$ cat config.mk
export PLATFORM = asap7
export DESIGN_NAME = mult_div_unit
export DESIGN_NICKNAME = d
export VERILOG_FILES = /design/src/rtl/mult_div_unit_pkg.sv /design/src/rtl/md_negate.sv /design/src/rtl/mult_div_unit.sv
export SDC_FILE = /design/constraint.sdc
export NUM_CORES = 1
export LEC_CHECK = 0
export ABC_AREA = 1
export BUFFER_PORTS_ARGS = -buffer_cell BUFx2_ASAP7_75t_R
export CORE_MARGIN = 1
export CORE_UTILIZATION = 25
export CORNER = BC
export CTS_CLUSTER_SIZE = 14
export DETAILED_ROUTE_END_ITERATION = 6
export GPL_TIMING_DRIVEN = 1
export PLACE_DENSITY_LB_ADDON = 0.1
export SKIP_LAST_GASP = 1
export SLEW_MARGIN = 10
export SYNTH_ARGS = -nofsm -noshare
export SYNTH_HDL_FRONTEND = slang
export SYNTH_SLANG_ARGS = --single-unit
$ cat constraint.sdc
# times in ps, capacitances in fF
create_clock -name clk -period 340 [get_ports clk]
set_input_delay 34 -clock clk [delete_from_list [all_inputs] [get_ports clk]]
set_output_delay 34 -clock clk [all_outputs]
set_load 0.5 [all_outputs]
$ cat src/rtl/mult_div_unit_pkg.sv
// Shared CPU definitions for the HI/LO multiply/divide unit:
// operand width, opType encodings and controller state constants.
package mult_div_unit_pkg;

    localparam int WIDTH = 32;

    // opType comes straight from funct[1:0] of the mult/div instructions
    localparam logic [1:0] MD_MULT  = 2'b00;
    localparam logic [1:0] MD_MULTU = 2'b01;
    localparam logic [1:0] MD_DIV   = 2'b10;
    localparam logic [1:0] MD_DIVU  = 2'b11;

    typedef enum logic [1:0] {
        S_IDLE = 2'd0,
        S_RUN  = 2'd1,
        S_FIX  = 2'd2
    } md_state_t;

endpackage

$ cat src/rtl/md_negate.sv
// Conditional two's-complement: passes the input through, or returns
// ~data + cin. With cin=1 this is a plain negate; chaining cin lets two
// instances negate a double-width value (low half first).
module md_negate #(
    parameter int W = 32
) (
    input  logic         i_neg,
    input  logic         i_cin,
    input  logic [W-1:0] i_data,
    output logic [W-1:0] o_data
);

    assign o_data = i_neg ? (~i_data + {{(W-1){1'b0}}, i_cin}) : i_data;

endmodule

$ cat src/rtl/mult_div_unit.sv
// Iterative HI/LO multiply/divide unit for the EX stage.
// Operands are converted to magnitudes at load, RUN performs one
// shift-add (multiply) or restoring-subtract (divide) step per cycle on a
// shared double-width accumulator, and FIX restores the result signs and
// writes HI/LO. mthi/mtlo write HI/LO directly while the unit is idle.
module mult_div_unit #(
    parameter int WIDTH = mult_div_unit_pkg::WIDTH,
    parameter int ITER  = WIDTH
) (
    input  logic             clk,
    input  logic             reset,
    input  logic             start,
    input  logic [1:0]       opType,
    input  logic [WIDTH-1:0] srcA,
    input  logic [WIDTH-1:0] srcB,
    input  logic             mthi,
    input  logic             mtlo,
    input  logic [WIDTH-1:0] wrData,
    output logic [WIDTH-1:0] hi,
    output logic [WIDTH-1:0] lo,
    output logic             busy,
    output logic             done
);

    import mult_div_unit_pkg::*;

    localparam int CNT_W = $clog2(ITER);
    localparam logic [CNT_W-1:0] CNT_LAST = CNT_W'(ITER - 1);

    md_state_t          r_state;
    md_state_t          w_next;
    logic               w_load;
    logic               w_step;
    logic               w_fin;
    logic [CNT_W-1:0]   r_cnt;

    // Accumulator: multiply keeps {partial product, remaining multiplier};
    // divide keeps {partial remainder, dividend/quotient bits}.
    logic [2*WIDTH-1:0] r_acc;
    logic [WIDTH-1:0]   r_opnd;      // multiplicand or divisor magnitude
    logic               r_is_div;
    logic               r_sgn_q;     // product sign, or quotient sign
    logic               r_sgn_r;     // remainder sign (dividend sign)
    logic               r_dz;        // divisor was zero
    logic [WIDTH-1:0]   r_hi;
    logic [WIDTH-1:0]   r_lo;
    logic               r_done;

    // Load-time decode and operand magnitudes
    logic               w_is_div;
    logic               w_signed;
    logic               w_sign_a;
    logic               w_sign_b;
    logic [WIDTH-1:0]   w_abs_a;
    logic [WIDTH-1:0]   w_abs_b;

    assign w_is_div = (opType == MD_DIV) || (opType == MD_DIVU);
    assign w_signed = (opType == MD_MULT) || (opType == MD_DIV);
    assign w_sign_a = w_signed & srcA[WIDTH-1];
    assign w_sign_b = w_signed & srcB[WIDTH-1];

    // 0x80000000 negates to itself and is then read as an unsigned magnitude
    md_negate #(.W(WIDTH)) u_abs_a (
        .i_neg  (w_sign_a),
        .i_cin  (1'b1),
        .i_data (srcA),
        .o_data (w_abs_a)
    );

    md_negate #(.W(WIDTH)) u_abs_b (
        .i_neg  (w_sign_b),
        .i_cin  (1'b1),
        .i_data (srcB),
        .o_data (w_abs_b)
    );

    // One iteration of either algorithm
    logic [WIDTH:0]     w_part;
    logic               w_ge;
    logic [WIDTH-1:0]   w_sub;
    logic [WIDTH:0]     w_sum;
    logic [2*WIDTH-1:0] w_acc_step;

    // Restoring divide: shift in the next dividend bit, subtract if it fits.
    // The difference is always below the divisor, so WIDTH bits hold it.
    assign w_part = r_acc[2*WIDTH-1:WIDTH-1];
    assign w_ge   = (w_part >= {1'b0, r_opnd});
    assign w_sub  = w_part[WIDTH-1:0] - r_opnd;

    // Shift-add multiply: add multiplicand into the upper half when the
    // current multiplier LSB is set, then shift the whole word right.
    assign w_sum  = {1'b0, r_acc[2*WIDTH-1:WIDTH]} +
                    (r_acc[0] ? {1'b0, r_opnd} : {(WIDTH+1){1'b0}});

    assign w_acc_step = r_is_div
        ? {(w_ge ? w_sub : w_part[WIDTH-1:0]), r_acc[WIDTH-2:0], w_ge}
        : {w_sum, r_acc[WIDTH-1:1]};

    // Sign restoration in FIX
    logic               w_neg_lo;
    logic               w_neg_hi;
    logic               w_cin_hi;
    logic [WIDTH-1:0]   w_fix_lo;
    logic [WIDTH-1:0]   w_fix_hi;

    // A zero divisor leaves the all-ones quotient untouched; the remainder
    // (|dividend|) is still re-signed so HI returns the original dividend.
    assign w_neg_lo = r_is_div ? (r_sgn_q & ~r_dz) : r_sgn_q;
    assign w_neg_hi = r_is_div ? r_sgn_r : r_sgn_q;
    // For a 64-bit product negate, the +1 carries into HI only if LO is zero
    assign w_cin_hi = r_is_div ? 1'b1 : (r_acc[WIDTH-1:0] == {WIDTH{1'b0}});

    md_negate #(.W(WIDTH)) u_fix_lo (
        .i_neg  (w_neg_lo),
        .i_cin  (1'b1),
        .i_data (r_acc[WIDTH-1:0]),
        .o_data (w_fix_lo)
    );

    md_negate #(.W(WIDTH)) u_fix_hi (
        .i_neg  (w_neg_hi),
        .i_cin  (w_cin_hi),
        .i_data (r_acc[2*WIDTH-1:WIDTH]),
        .o_data (w_fix_hi)
    );

    // Controller state register
    always_ff @(posedge clk) begin
        if (reset) r_state <= S_IDLE;
        else       r_state <= w_next;
    end

    // Next-state and per-state control strobes
    always_comb begin
        w_next = r_state;
        w_load = 1'b0;
        w_step = 1'b0;
        w_fin  = 1'b0;
        case (r_state)
            S_IDLE: begin
                if (start) begin
                    w_next = S_RUN;
                    w_load = 1'b1;
                end
            end
            S_RUN: begin
                w_step = 1'b1;
                if (r_cnt == CNT_LAST) w_next = S_FIX;
            end
            S_FIX: begin
                w_fin  = 1'b1;
                w_next = S_IDLE;
            end
            default: w_next = S_IDLE;
        endcase
    end

    // Iteration counter: cleared at load, one count per RUN cycle
    always_ff @(posedge clk) begin
        if (reset)       r_cnt <= '0;
        else if (w_load) r_cnt <= '0;
        else if (w_step) r_cnt <= r_cnt + 1'b1;
    end

    // Datapath: latch magnitudes and sign flags at load, iterate in RUN
    always_ff @(posedge clk) begin
        if (w_load) begin
            r_acc    <= w_is_div ? {{WIDTH{1'b0}}, w_abs_a} : {{WIDTH{1'b0}}, w_abs_b};
            r_opnd   <= w_is_div ? w_abs_b : w_abs_a;
            r_is_div <= w_is_div;
            r_sgn_q  <= w_sign_a ^ w_sign_b;
            r_sgn_r  <= w_sign_a;
            r_dz     <= (srcB == {WIDTH{1'b0}});
        end else if (w_step) begin
            r_acc    <= w_acc_step;
        end
    end

    // HI/LO: operation result in FIX, else idle moves unless start wins
    always_ff @(posedge clk) begin
        if (reset) begin
            r_hi <= '0;
            r_lo <= '0;
        end else if (w_fin) begin
            r_hi <= w_fix_hi;
            r_lo <= w_fix_lo;
        end else if ((r_state == S_IDLE) && !start) begin
            if (mthi) r_hi <= wrData;
            if (mtlo) r_lo <= wrData;
        end
    end

    // Completion pulse, coincident with the HI/LO update
    always_ff @(posedge clk) begin
        if (reset) r_done <= 1'b0;
        else       r_done <= w_fin;
    end

    assign hi   = r_hi;
    assign lo   = r_lo;
    assign busy = (r_state != S_IDLE);
    assign done = r_done;

endmodule
* After elaboration in Yosys (flattened, before gate mapping)
Cells that the tools add are included.
** Word-level totals
- Flip-flop bits (word level) :: 172
- Input port bits :: 103
- Output and inout bits :: 66
- Logic and storage cells :: 79
** Cells by class
- Add/sub/neg operators :: 7
- $lt $le $gt $ge :: 1
- Equal/unequal tests :: 7
- Mux-type cells :: 27
- Bitwise logic cells :: 9
- Reduce and logical (&&, ||, !) cells :: 17
** Operator list (count)
- $mux W32 :: 14
- $mux W64 :: 3
- $not A32 Y32 :: 4
- $add A32 B1 Y32 const B :: 3
- $logic_not A32 Y1 :: 2
- $add A32 B32 Y33 :: 1
- $ge A33 B32 Y1 :: 1
- $add A32 B1 Y32 :: 1
- $sub A32 B32 Y32 :: 1
- $reduce_bool A2 Y1 :: 5
- $mux W1 :: 7
- $eq A2 B2 Y1 const B :: 3
- $reduce_and A2 Y1 :: 3
- $add A5 B1 Y5 const B :: 1
- $eq A5 B5 Y1 const B :: 1
- $logic_not A2 Y1 :: 2
- $mux W2 :: 2
- $ne A2 B2 Y1 const B :: 2
- $pmux W2 S2 :: 1
- $and A1 B1 Y1 :: 3
- $eq A2 B1 Y1 const B :: 1
- $logic_or A1 B1 Y1 :: 2
- $reduce_or A2 Y1 :: 1
- $logic_and A1 B1 Y1 :: 1
- 3 further kinds :: 3

* Depth between registers and ports, before layout
Gate-level depths: netlist of run 1.
- Word-level depth :: 6
- Mapped depth :: 16
- Mapped depth without buffers :: 15

* Hierarchy
From an unflattened synthesis of run 1, not the netlist that was laid out.
** Second synthesis, totals
- Cells, all modules :: 3006
- Area total of the unflattened synthesis :: 319.681 µm²
** Modules (own cells, without submodules)
- mult_div_unit :: instances 1, cells an instance 2298, area an instance 241.591 µm², seq. area each 50.155 µm²
- md_negate :: instances 4, cells an instance 177, area an instance 19.523 µm², seq. area each 0.000 µm²

* Worst setup path after synthesis of run 1
OpenSTA, ideal clock, no wires.
- Path type :: register -> register
- From :: reg r_acc[0]
- To :: reg r_acc[49]
- Setup time :: 15.0 ps
- Arrival time :: 275.4 ps
- Required time :: 325.0 ps
- Slack :: 49.6 ps
- Cell stages (with the launch flop) :: 17
- Buffers on the path :: 3
- Clock period less this slack :: 290.4 ps
- Cells stage by stage :: DFFHQNx1 -> BUFx6f -> BUFx12f -> BUFx12f -> NOR3x1 -> INVx1 -> FAx1 -> NAND3x1 -> AOI21x1 -> AOI21x1 -> NOR2x1 -> NOR2x1 -> NOR2x1 -> AOI21x1 -> AND2x2 -> OAI21x1 -> OAI21x1
** On the way
- Cells in the longest elaborated chain, start to end :: 5
** RTL lines
- from (decl) :: line mult_div_unit.sv:39 : logic [2*WIDTH-1:0] r_acc;
- from (signal assigned) :: line mult_div_unit.sv:168 : r_acc <= w_is_div ? {{WIDTH{1'b0}}, w_abs_a} : {{WIDTH{1'b0}}, w_abs_b};
- from (signal assigned) :: line mult_div_unit.sv:175 : r_acc <= w_acc_step;
- $mux W32 :: line mult_div_unit.sv:93 : (r_acc[0] ? {1'b0, r_opnd} : {(WIDTH+1){1'b0}});
- $add A32 B32 Y33 :: line mult_div_unit.sv:92 : assign w_sum = {1'b0, r_acc[2*WIDTH-1:WIDTH]} +
- $mux W64 :: line mult_div_unit.sv:96 : ? {(w_ge ? w_sub : w_part[WIDTH-1:0]), r_acc[WIDTH-2:0], w_ge}
- $mux W64 :: line mult_div_unit.sv:174 : end else if (w_step) begin
- $mux W64 :: line mult_div_unit.sv:167 : if (w_load) begin
No other way between the ends. The select of a mux whose other input is x is not followed.
A chain may end at the register's enable or synchronous reset.

* Worst setup path in the final report of run 1
- From :: reg r_acc[0]
- To :: reg r_acc[47]
The elaborated chain is that of the path after synthesis.

==> results.sh, run 1 <==
export IMPL_syn_area_um2=290
export IMPL_min_period_over_period_pct=95.5
export IMPL_ant_nets=0
export IMPL_skew_ps=8.08
export IMPL_hold_viol_final=0
export IMPL_relSlewSlack_pct=47.4
export IMPL_status="complete, no violations"
export IMPL_cts_buffers_inserted=17
export IMPL_cp_max_fo=24
export IMPL_peakVddDrop_v=0.00594
export IMPL_clkSlewWorstSetupHoldPaths_ps=13
export IMPL_dp_cells=3096
export IMPL_die_height_um=36.1
export IMPL_tightestPinTransition_ps=168
export IMPL_static_leakage_power_uw=0.208
export IMPL_cp_num_buf_inv=2
export IMPL_gp_congestion=0.610
export IMPL_detailroute_via_count=23695
export IMPL_crit_chain="BUFx6f -> BUFx6f -> NOR2x1 -> XOR2x2 -> NAND2x1 -> NOR2x1 -> NAND3x1 -> AOI21x1 -> NOR2x1 -> XOR2x2 -> OAI21x1 -> OAI22x1"
export IMPL_h_tree_depth=4
export IMPL_cts_resized=0
export IMPL_ys_warn_count=1
export IMPL_final_max_slew_viol_count=0
export IMPL_fin_util_pct=28.0
export IMPL_synth_nets=2754
export IMPL_viasPerCell=7.49
export IMPL_layout_cells_non_filler=3164
export IMPL_grt_overflow=0
export IMPL_insertion_delay_ps=67
export IMPL_worstPathArrival_ps=373
export IMPL_ys_flop_type="DFFHQNx1"
export IMPL_hold_path_class="primary input to flop"
export IMPL_ios=169
export IMPL_first_pass_iters=4
export IMPL_cpMostUsedCell="NOR2x1"
export IMPL_grt_pass1_wl_um=14600
export IMPL_place_area_um2=309
export IMPL_cts_tree="done"
export IMPL_ys_ff_latch=172
export IMPL_crit_path_max_incr_delay_ps=54
export IMPL_rsz0062_at_grt="no"
export IMPL_power_density_nw_per_um2=22600
export IMPL_drv_cap=0
export IMPL_cts_buffer_depth=2
export IMPL_wirelength_m2_um=4350
export IMPL_drive_above_1_share_pct=28.0
export IMPL_cp_top_family="simple AND/OR/NAND/NOR gates"
export IMPL_drcViolationCount=0
export IMPL_rows=125
export IMPL_dieWidth_um=36.1
export IMPL_syn_inst=2649
export IMPL_start_kind="flop"
export IMPL_synth_cell_types=48
export IMPL_setup_tns_ps=0
export IMPL_area_growth_pct=10.8
export IMPL_critPathKind="flop to flop"
export IMPL_setup_violations=0
export IMPL_grt_usage_pct=9.59
export IMPL_die_area_um2=1300
export IMPL_avgSynthCellArea_um2=0.110
export IMPL_start_util_pct=25.3
export IMPL_synthArstFlopShare_pct=0
export IMPL_cts_setup_buffers=0
export IMPL_io_buffer_count=168
export IMPL_final_area_um2=322
export IMPL_dp_final_hpwl_um=8980
export IMPL_worstPathRequired_ps=388
export IMPL_core_area_um2=1150
export IMPL_cts_root_buf="BUFx8"
export IMPL_wl_um=10600
export IMPL_cpMaxStageDelayCell="DFFHQNx2"
export IMPL_finalCriticalPeriod_ps=325
export IMPL_drtIter0Drc=375
export IMPL_num_antenna_cells=0
export IMPL_multi_input_area_um2=210
export IMPL_regArea_um2=50.2
export IMPL_end_kind="flop"
export IMPL_grt_max_degree=41
export IMPL_fillCellCount=5610
export IMPL_grt_pass1_vias=21468
export IMPL_wl_per_cell_um=3.34
export IMPL_wl_m3_um=5410
export IMPL_dr_wl_m4_um=579
export IMPL_max_freq_ghz=3.08
export IMPL_ys_seq_area_share_pct=17.3
export IMPL_clock_sinks=172
export IMPL_nets=2943
## power by group
group / total (uW) / leakage [uW] / switching (uW) / internal, uW
sequential: 1240 / 0.0274 / 238 / 1010
clock: 1100 / 0.00865 / 421 / 679
combinational: 4910 / 0.172 / 2940 / 1980
## routing by layer
layer	up-vias	share of wire [%]	global-route usage (%)
M1	8973	-	-
M2	13532	41	21.6
M3	1010	51	20.9
M4	180	5.5	2.13
M5	0	2.2	1.59
M6	0	0	0
M7	-	0	0
## worst min-delay path: cells and delay by family
family          cells  cell delay, ps
compound gates      1               7
xor+xnor            1              21
buf+inv             1              13
simple gates        1               7
## cells by family (layout without fill, tap and decap cells)
family,Yosys count,after routing,share of synthesized area (%)
and+or+nand+nor,948,948,30.5
AOI/OAI and AO/OA,810,810,31.5
buffers and inverters,532,734,10.4
xor gates and xnor gates,181,181,10.1
DFF,172,172,17.3
adders and majority gates,6,6,0.322
## final timing paths
path,startpoint,end,slack [ps],depth (start not counted)
worst max-delay path,r_acc[0],r_acc[47],15,12
worst min-delay path,srcA[14],r_acc[14],5,4
worst max register to register,r_acc[0],r_acc[47],15,12
worst min register to register,lo[24],lo[24],44,1
## area by class of cell
class                   instances  share of cell area (%)
clock inverters                 9                   0.716
multi-input cells            1945                    65.3
clock buffers                  23                    2.35
repair buffers                311                    7.72
flip-flops and latches        172                    15.6
well taps                     313                    2.84
inverters                     391                    5.47
## synthesized netlist by cell type (2+ instances only)
cell / instances / share of area (%)
NOR2x2: 19 / 0.95
OR4x1: 10 / 0.35
INVx3: 2 / 0.050
OA211x2: 5 / 0.20
OAI21x1: 204 / 8.2
NAND2x2: 17 / 0.85
BUFx2: 95 / 2.4
AO22x1: 29 / 1.3
AO221x1: 46 / 2.3
OR2x2: 6 / 0.18
OR5x1: 5 / 0.20
OAI22x1: 7 / 0.35
XOR2x2: 143 / 7.9
BUFx12f: 3 / 0.27
AND2x2: 109 / 3.3
INVx2: 20 / 0.40
AOI211x1: 9 / 0.54
OA22x2: 4 / 0.20
OA21x2: 83 / 2.9
MAJx2: 4 / 0.18
AOI221x1: 4 / 0.28
AND2x4: 4 / 0.20
OR3x1: 10 / 0.30
XNOR2x1: 9 / 0.54
DFFHQNx1: 172 / 17
INVx4: 3 / 0.090
NAND2x1: 348 / 10
AOI22x1: 20 / 1.0
AOI21x1: 204 / 8.2
NOR3x1: 8 / 0.44
AO32x1: 5 / 0.20
BUFx6f: 13 / 0.65
AND4x1: 19 / 0.67
FAx1: 2 / 0.14
BUFx3: 20 / 0.60
INVx1: 366 / 5.5
BUFx4f: 9 / 0.36
NAND3x1: 26 / 1.4
NOR2x1: 293 / 8.8
AND3x1: 70 / 2.1
AO21x1: 190 / 5.7
XNOR2x2: 28 / 1.5
## cell usage in the layout, fill, tap and decap left out, drive strengths merged, types with 11 or more instances in the layout
cell | Yosys | routed
OR3 | 11 | 11
AOI21 | 204 | 204
OA21 | 83 | 83
AND4 | 19 | 19
AO21 | 190 | 190
NAND3 | 26 | 26
AO221 | 46 | 46
INV | 391 | 394
AOI22 | 20 | 20
NAND2 | 365 | 365
XOR2 | 144 | 144
NOR2 | 312 | 312
AND2 | 113 | 113
AND3 | 71 | 71
BUF | 141 | 334
DFFHQN | 172 | 172
OAI21 | 204 | 204
AO22 | 29 | 29
XNOR2 | 37 | 37
## metrics by stage
stage	worst slack (ps)	hold WS, ps	total power [uW]
3_3_place_gp	19.4	42.6	6180
2_1_floorplan	49.6	38.6	5430
3_5_place_dp	20.4	43.0	6170
6_report	15.3	5.35	7260
4_1_cts	18.8	0.161	7280
5_1_grt	5.74	1.76	7500
## repair_timing
item                                    CTS  global route
hold buffers                             36             0
endpoints found under the setup margin    0             0
hold endpoints to repair                 33             0
## sequential cells by signal, summed over array words and instances (netlist names)
| signal | count |
|---|---|
| r_cnt | 5 |
| r_state | 2 |
| done | 1 |
| r_sgn_q | 1 |
| r_acc | 64 |
| r_sgn_r | 1 |
| r_is_div | 1 |
| r_opnd | 32 |
| r_dz | 1 |
| lo | 32 |
| hi | 32 |
(Power assumes the default switching activity.)
==> run 2, diff against run 1 <==
ABC_AREA = not set   (was 1)
==> results.sh, run 2 <==
export IMPL_status="finished, violations left"
export IMPL_violations="setup timing"
export IMPL_drive_above_1_share_pct=49.8
export IMPL_nets=2554
export IMPL_hold_path_class="primary input to flop"
export IMPL_power_density_nw_per_um2=20900
export IMPL_insertion_delay_ps=70
export IMPL_layout_cells_non_filler=2759
export IMPL_tightestPinTransition_ps=219
export IMPL_synth_nets=2310
export IMPL_min_period_over_period_pct=100
export IMPL_hold_viol_final=0
export IMPL_cp_num_buf_inv=3
export IMPL_detailroute_via_count=22341
export IMPL_rsz0062_at_grt="yes"
export IMPL_ys_flop_type="DFFHQNx1"
export IMPL_viasPerCell=8.10
export IMPL_timing_final_ws_setup_ps=-0.433
export IMPL_finalCriticalPeriod_ps=340
export IMPL_hold_depth=4
export IMPL_drcViolationCount=0
export IMPL_synthArstFlopShare_pct=0
export IMPL_grt_max_degree=68
export IMPL_cp_max_fo=7
export IMPL_synth_top_area_share_pct=19.3
export IMPL_cts_buffer_depth=2
export IMPL_die_area_um2=1170
export IMPL_final_max_slew_viol_count=0
export IMPL_avgSynthCellArea_um2=0.118
export IMPL_final_common_cell="AO21x1"
export IMPL_cts_tree="done"
export IMPL_worstPathRequired_ps=388
export IMPL_clkSlewWorstSetupHoldPaths_ps=15
export IMPL_final_area_um2=297
export IMPL_r2r_cells=13
export IMPL_ys_top_cells_by_area="DFFHQNx1 19%, XNOR2x2 12%, AO21x1 8.3%"
export IMPL_fillCellCount=4827
export IMPL_ys_ff_latch=172
export IMPL_static_leakage_power_uw=0.209
export IMPL_grt_pass1_wl_um=13500
export IMPL_ant_nets=0
export IMPL_switching_share_pct=41.1
export IMPL_syn_inst=2205
export IMPL_synth_most_common_cell="AO21x1"
export IMPL_setup_violations=1
export IMPL_crit_path_max_incr_delay_ps=53
export IMPL_power_frac_comb_pct=66.5
export IMPL_critPathKind="flop to flop"
export IMPL_p_int_uw=3650
export IMPL_dieWidth_um=34.2
export IMPL_grt_pass1_vias=19385
export IMPL_ys_warn_count=1
export IMPL_cts_root_buf="BUFx8"
export IMPL_power_switching_uw=2550
export IMPL_h_tree_depth=4
export IMPL_worstPathArrival_ps=389
export IMPL_largest_register="r_acc"
export IMPL_synth_cell_types=48
export IMPL_dp_slack_ps=0.618
export IMPL_area_growth_pct=14.3
export IMPL_largest_reg_flops=64
export IMPL_wl_per_cell_um=3.54
export IMPL_wl_m3_um=4500
export IMPL_first_pass_iters=4
export IMPL_core_area_um2=1030
export IMPL_ios=169
export IMPL_end_kind="flop"
export IMPL_cp_top_family="compound AO/OA/AOI/OAI gates"
export IMPL_num_antenna_cells=0
export IMPL_place_area_um2=284
export IMPL_drv_cap=0
export IMPL_cts_buffers_inserted=17
export IMPL_clkPwrFrac_pct=15.4
export IMPL_syn_area_um2=260
export IMPL_drtIter0Drc=373
export IMPL_cpMostUsedCell="AO221x1"
export IMPL_wl_um=9780
export IMPL_gp_congestion=0.596
export IMPL_seqPwrFrac_pct=18.1
export IMPL_start_kind="flop"
export IMPL_synthSimpleGateAreaFrac_pct=24.3
export IMPL_grt_usage_pct=9.70
export IMPL_die_height_um=34.2
export IMPL_synthAdderAreaFrac_pct=1.82
export IMPL_synth_xor_area_share_pct=15.4
export IMPL_io_buffer_count=168
export IMPL_max_freq_ghz=2.94
export IMPL_synth_comb_area_leader="compound AO/OA/AOI/OAI gates"
export IMPL_clock_sinks=172
export IMPL_ys_seq_area_share_pct=19.3
export IMPL_dp_cells=2677
export IMPL_rows=119
export IMPL_peakVddDrop_v=0.00548
export IMPL_grt_overflow=0
export IMPL_synth_compound_area_share_pct=31.0
export IMPL_relSlewSlack_pct=31.5
export IMPL_final_cell_mix="248 x AO21x1, 223 x AND2x2, 211 x BUFx2"
export IMPL_start_util_pct=25.1
export IMPL_skew_ps=12.0
export IMPL_wirelength_m2_um=4420
export IMPL_crit_cells=13
export IMPL_cpMaxStageDelayCell="DFFHQNx1"
export IMPL_crit_chain="BUFx3 -> XNOR2x2 -> AND4x1 -> AND2x2 -> AND3x1 -> AO221x1 -> AO221x1 -> AO221x1 -> BUFx6f -> BUFx3 -> OA221x2 -> OA211x2 -> OAI22x1"
export IMPL_yosysTopAreaCell="DFFHQNx1"
export IMPL_dr_wl_m4_um=733
export IMPL_dp_final_hpwl_um=7980
export IMPL_synth_common_cells="248 x AO21x1, 223 x AND2x2, 197 x XNOR2x2"
run 2: cell types whose count changed after synthesis, moves of 48 or more:
cell     change
INVx1      -208
OAI21x1    -170
XOR2x2      -96
AOI21x1    -155
BUFx2       +61
AND2x2     +114
AO32x1      +48
NAND2x1    -230
OA211x2     +88
AO21x1      +58
OR3x1       +76
XNOR2x2    +169
NOR2x1     -217
run 2: final timing paths:
path / start / endpoint / slack (ps)
hold / removal: wrData[16] / hi[16] / 2
setup / recovery: r_acc[53] / r_acc[60] / -0.4
setup reg to reg: r_acc[53] / r_acc[60] / -0.4
hold reg to reg: r_opnd[2] / r_opnd[2] / 43
run 2: cell type report:
class                           count  area, um^2  share of cell area [%]
Inverter                          162        7.16                    2.41
Multi-Input combinational cell   1688         189                    63.5
Tap cell                          298        8.69                    2.92
Sequential cell                   172        50.2                    16.9
Timing Repair Buffer              408        34.0                    11.5
Clock inverter                     13        2.60                   0.873
Clock buffer                       18        5.74                    1.93
run 2: timing repair:
action                                 CTS  global route
cloned                                   0             1
resized for setup                        3             5
endpoints found under the hold margin   45             4
setup buffers                            3             4
setup endpoints to repair                4             6
pin swaps                                8             2
hold buffers                            40             3
run 2: routing by layer:
layer / global-route usage (%) / vias up
M5: 1.35 / 2
M7: 0 / -
M3: 18.6 / 1167
M1: - / 8211
M4: 2.73 / 109
M6: 0 / 0
M2: 24.6 / 12852
run 2: cells by family (layout without fill, tap and decap cells):
| group | after synthesis | after routing |
|---|---|---|
| compound gates | 703 | 703 |
| xor+xnor | 249 | 249 |
| fa+ha+maj | 35 | 35 |
| buf+inv | 345 | 601 |
| flops | 172 | 172 |
| simple gates | 701 | 701 |
run 2: worst register-to-register path, delay by kind of cell (launching register included):
| kind | cells | stage delay (ps) |
|---|---|---|
| AOI/OAI and AO/OA | 6 | 137 |
| DFF | 1 | 53 |
| buffers and inverters | 3 | 59 |
| xor gates and xnor gates | 1 | 27 |
| and+or+nand+nor | 3 | 47 |
run 2: stage by stage:
step	hold WS, ps	TNS (ps)	total power (uW)	util, %
floorplan	36.1	-222	4410	-
global placement	37.9	0	5220	27.5
detailed placement	38.6	0	5210	27.5
CTS	0.218	-0.143	6190	28.6
global route	1.04	-3.84	6390	28.7
finish	2.24	-0.433	6200	28.7
run 2: power groups by stage:
| stage | combinational [uW] | sequential (uW) | clock [uW] |
|---|---|---|---|
| 5_1_grt | 4270 | 1130 | 996 |
| 2_1_floorplan | 3320 | 1090 | 0 |
| 3_5_place_dp | 4070 | 1140 | 0 |
| 6_report | 4120 | 1120 | 957 |
| 3_3_place_gp | 4080 | 1140 | 0 |
| 4_1_cts | 4100 | 1120 | 974 |
==> run 3, diff against run 2 <==
SKIP_CTS_REPAIR_TIMING = 1   (was not set)
clock period = 425 ps   (was 340 ps; I/O delays follow)
==> results.sh, run 3 (synthesis results as in run 2) <==
export IMPL_ant_nets=0
export IMPL_wirelength_m2_um=4480
export IMPL_cp_max_fo=33
export IMPL_cts_root_buf="BUFx8"
export IMPL_skew_ps=27.5
export IMPL_io_buffer_count=168
export IMPL_die_height_um=34.2
export IMPL_m4_usage_pct=1.96
export IMPL_worstPathRequired_ps=483
export IMPL_critPathKind="flop to flop"
export IMPL_worstPathArrival_ps=446
export IMPL_start_kind="flop"
export IMPL_grt_pass1_wl_um=13300
export IMPL_num_antenna_cells=0
export IMPL_drive_above_1_share_pct=46.9
export IMPL_insertion_delay_ps=83
export IMPL_die_area_um2=1170
export IMPL_status="complete, no violations"
export IMPL_cts_buffer_depth=2
export IMPL_clock_sinks=172
export IMPL_dp_final_hpwl_um=7670
export IMPL_largest_reg_flops=64
export IMPL_grt_max_degree=70
export IMPL_use_m3_pct=18.1
export IMPL_peakVddDrop_v=0.00476
export IMPL_grt_pass1_vias=18635
export IMPL_cts_buffers_inserted=17
export IMPL_tightestPinTransition_ps=178
export IMPL_wl_m3_um=4370
export IMPL_dp_slack_ps=57.3
export IMPL_hold_viol_final=0
export IMPL_core_area_um2=1030
export IMPL_drv_cap=0
export IMPL_dieWidth_um=34.2
export IMPL_clkSlewWorstSetupHoldPaths_ps=19
export IMPL_finalCriticalPeriod_ps=388
export IMPL_wl_um=9580
export IMPL_setup_tns_ps=0
export IMPL_m2_usage_pct=24.8
export IMPL_largest_register="r_acc"
export IMPL_rows=119
export IMPL_detailroute_via_count=21733
export IMPL_rsz0062_at_grt="no"
export IMPL_top_usage_layer="M2"
export IMPL_h_tree_depth=4
export IMPL_finalPower_uw=4770
export IMPL_viasPerCell=8.26
export IMPL_setup_violations=0
export IMPL_gp_congestion=0.602
export IMPL_ios=169
export IMPL_wl_per_cell_um=3.64
export IMPL_drcViolationCount=0
export IMPL_crit_path_max_incr_delay_ps=58
export IMPL_grt_overflow=0
export IMPL_static_leakage_power_uw=0.197
export IMPL_final_common_cell="AO21x1"
export IMPL_cpMostUsedCell="AO21x1"
export IMPL_relSlewSlack_pct=44.4
export IMPL_crit_chain="BUFx6f -> BUFx3 -> NOR2x1 -> XNOR2x2 -> AND2x2 -> AO21x1 -> OA21x2 -> OR3x1 -> AO21x1 -> OR3x1 -> AO21x1 -> OA211x2"
export IMPL_dr_wl_m4_um=583
export IMPL_min_period_over_period_pct=91.4
export IMPL_timing_final_ws_setup_ps=36.6
export IMPL_hold_path_class="primary input to flop"
export IMPL_cts_tree="done"
export IMPL_nets=2424
export IMPL_end_kind="flop"
export IMPL_drtIter0Drc=477
export IMPL_max_freq_ghz=2.57
export IMPL_start_util_pct=25.1
export IMPL_final_max_slew_viol_count=0
export IMPL_first_pass_iters=4
export IMPL_final_cell_mix="248 x AO21x1, 223 x AND2x2, 201 x BUFx2"
export IMPL_grt_usage_pct=9.51
export IMPL_area_growth_pct=10.1
export IMPL_cpMaxStageDelayCell="DFFHQNx2"
export IMPL_power_density_nw_per_um2=16700
## run 3: critical path, delay by kind of cell (launching register included)
kind                      cells  cell delay, ps
AOI/OAI and AO/OA             5              99
xor gates and xnor gates      1              30
buffers and inverters         2              69
DFF                           1              58
and+or+nand+nor               4              83
## run 3: power by group
part           switching (uW)  leakage [uW]  internal [uW]
logic                    1420         0.163           1550
registers                 214        0.0272            782
clock network             383       0.00757            421
total                    2010         0.197           2750
## run 3: through the flow
step,instance area (um^2),utilization [%],hold WS [ps],cells
2_1_floorplan,260,-,36.1,2205
3_3_place_gp,274,26.5,38.3,2565
3_5_place_dp,274,26.5,39.0,2565
4_1_cts,284,27.4,-6.75,2597
5_1_grt,286,27.7,0.0208,2630
6_report,286,27.7,2.22,2630
## run 3: path summary, 6_finish.rpt
kind	start	slack, ps	end	cells past startpoint
setup / recovery	r_acc[0]	37	r_acc[56]	12
hold / removal	srcA[13]	2	r_acc[13]	4
setup reg to reg	r_acc[0]	37	r_acc[56]	12
hold reg to reg	r_cnt[4]	45	r_state[1]	2
## run 3: area by class of cell
cell class | count | area, um^2
Fill cell | 4791 | 748
Multi-Input combinational cell | 1688 | 189
Sequential cell | 172 | 50.2
Timing Repair Buffer | 278 | 21.7
Tap cell | 298 | 8.69
Inverter | 162 | 7.14
Clock buffer | 17 | 5.31
Clock inverter | 15 | 4.49
## run 3: layer usage
| layer | part of all wire [%] | up-vias |
|---|---|---|
| M1 | - | 7952 |
| M3 | 46 | 1108 |
| M6 | 0 | 0 |
| M2 | 47 | 12562 |
| M5 | 1.5 | 0 |
| M7 | 0 | - |
| M4 | 6.1 | 111 |
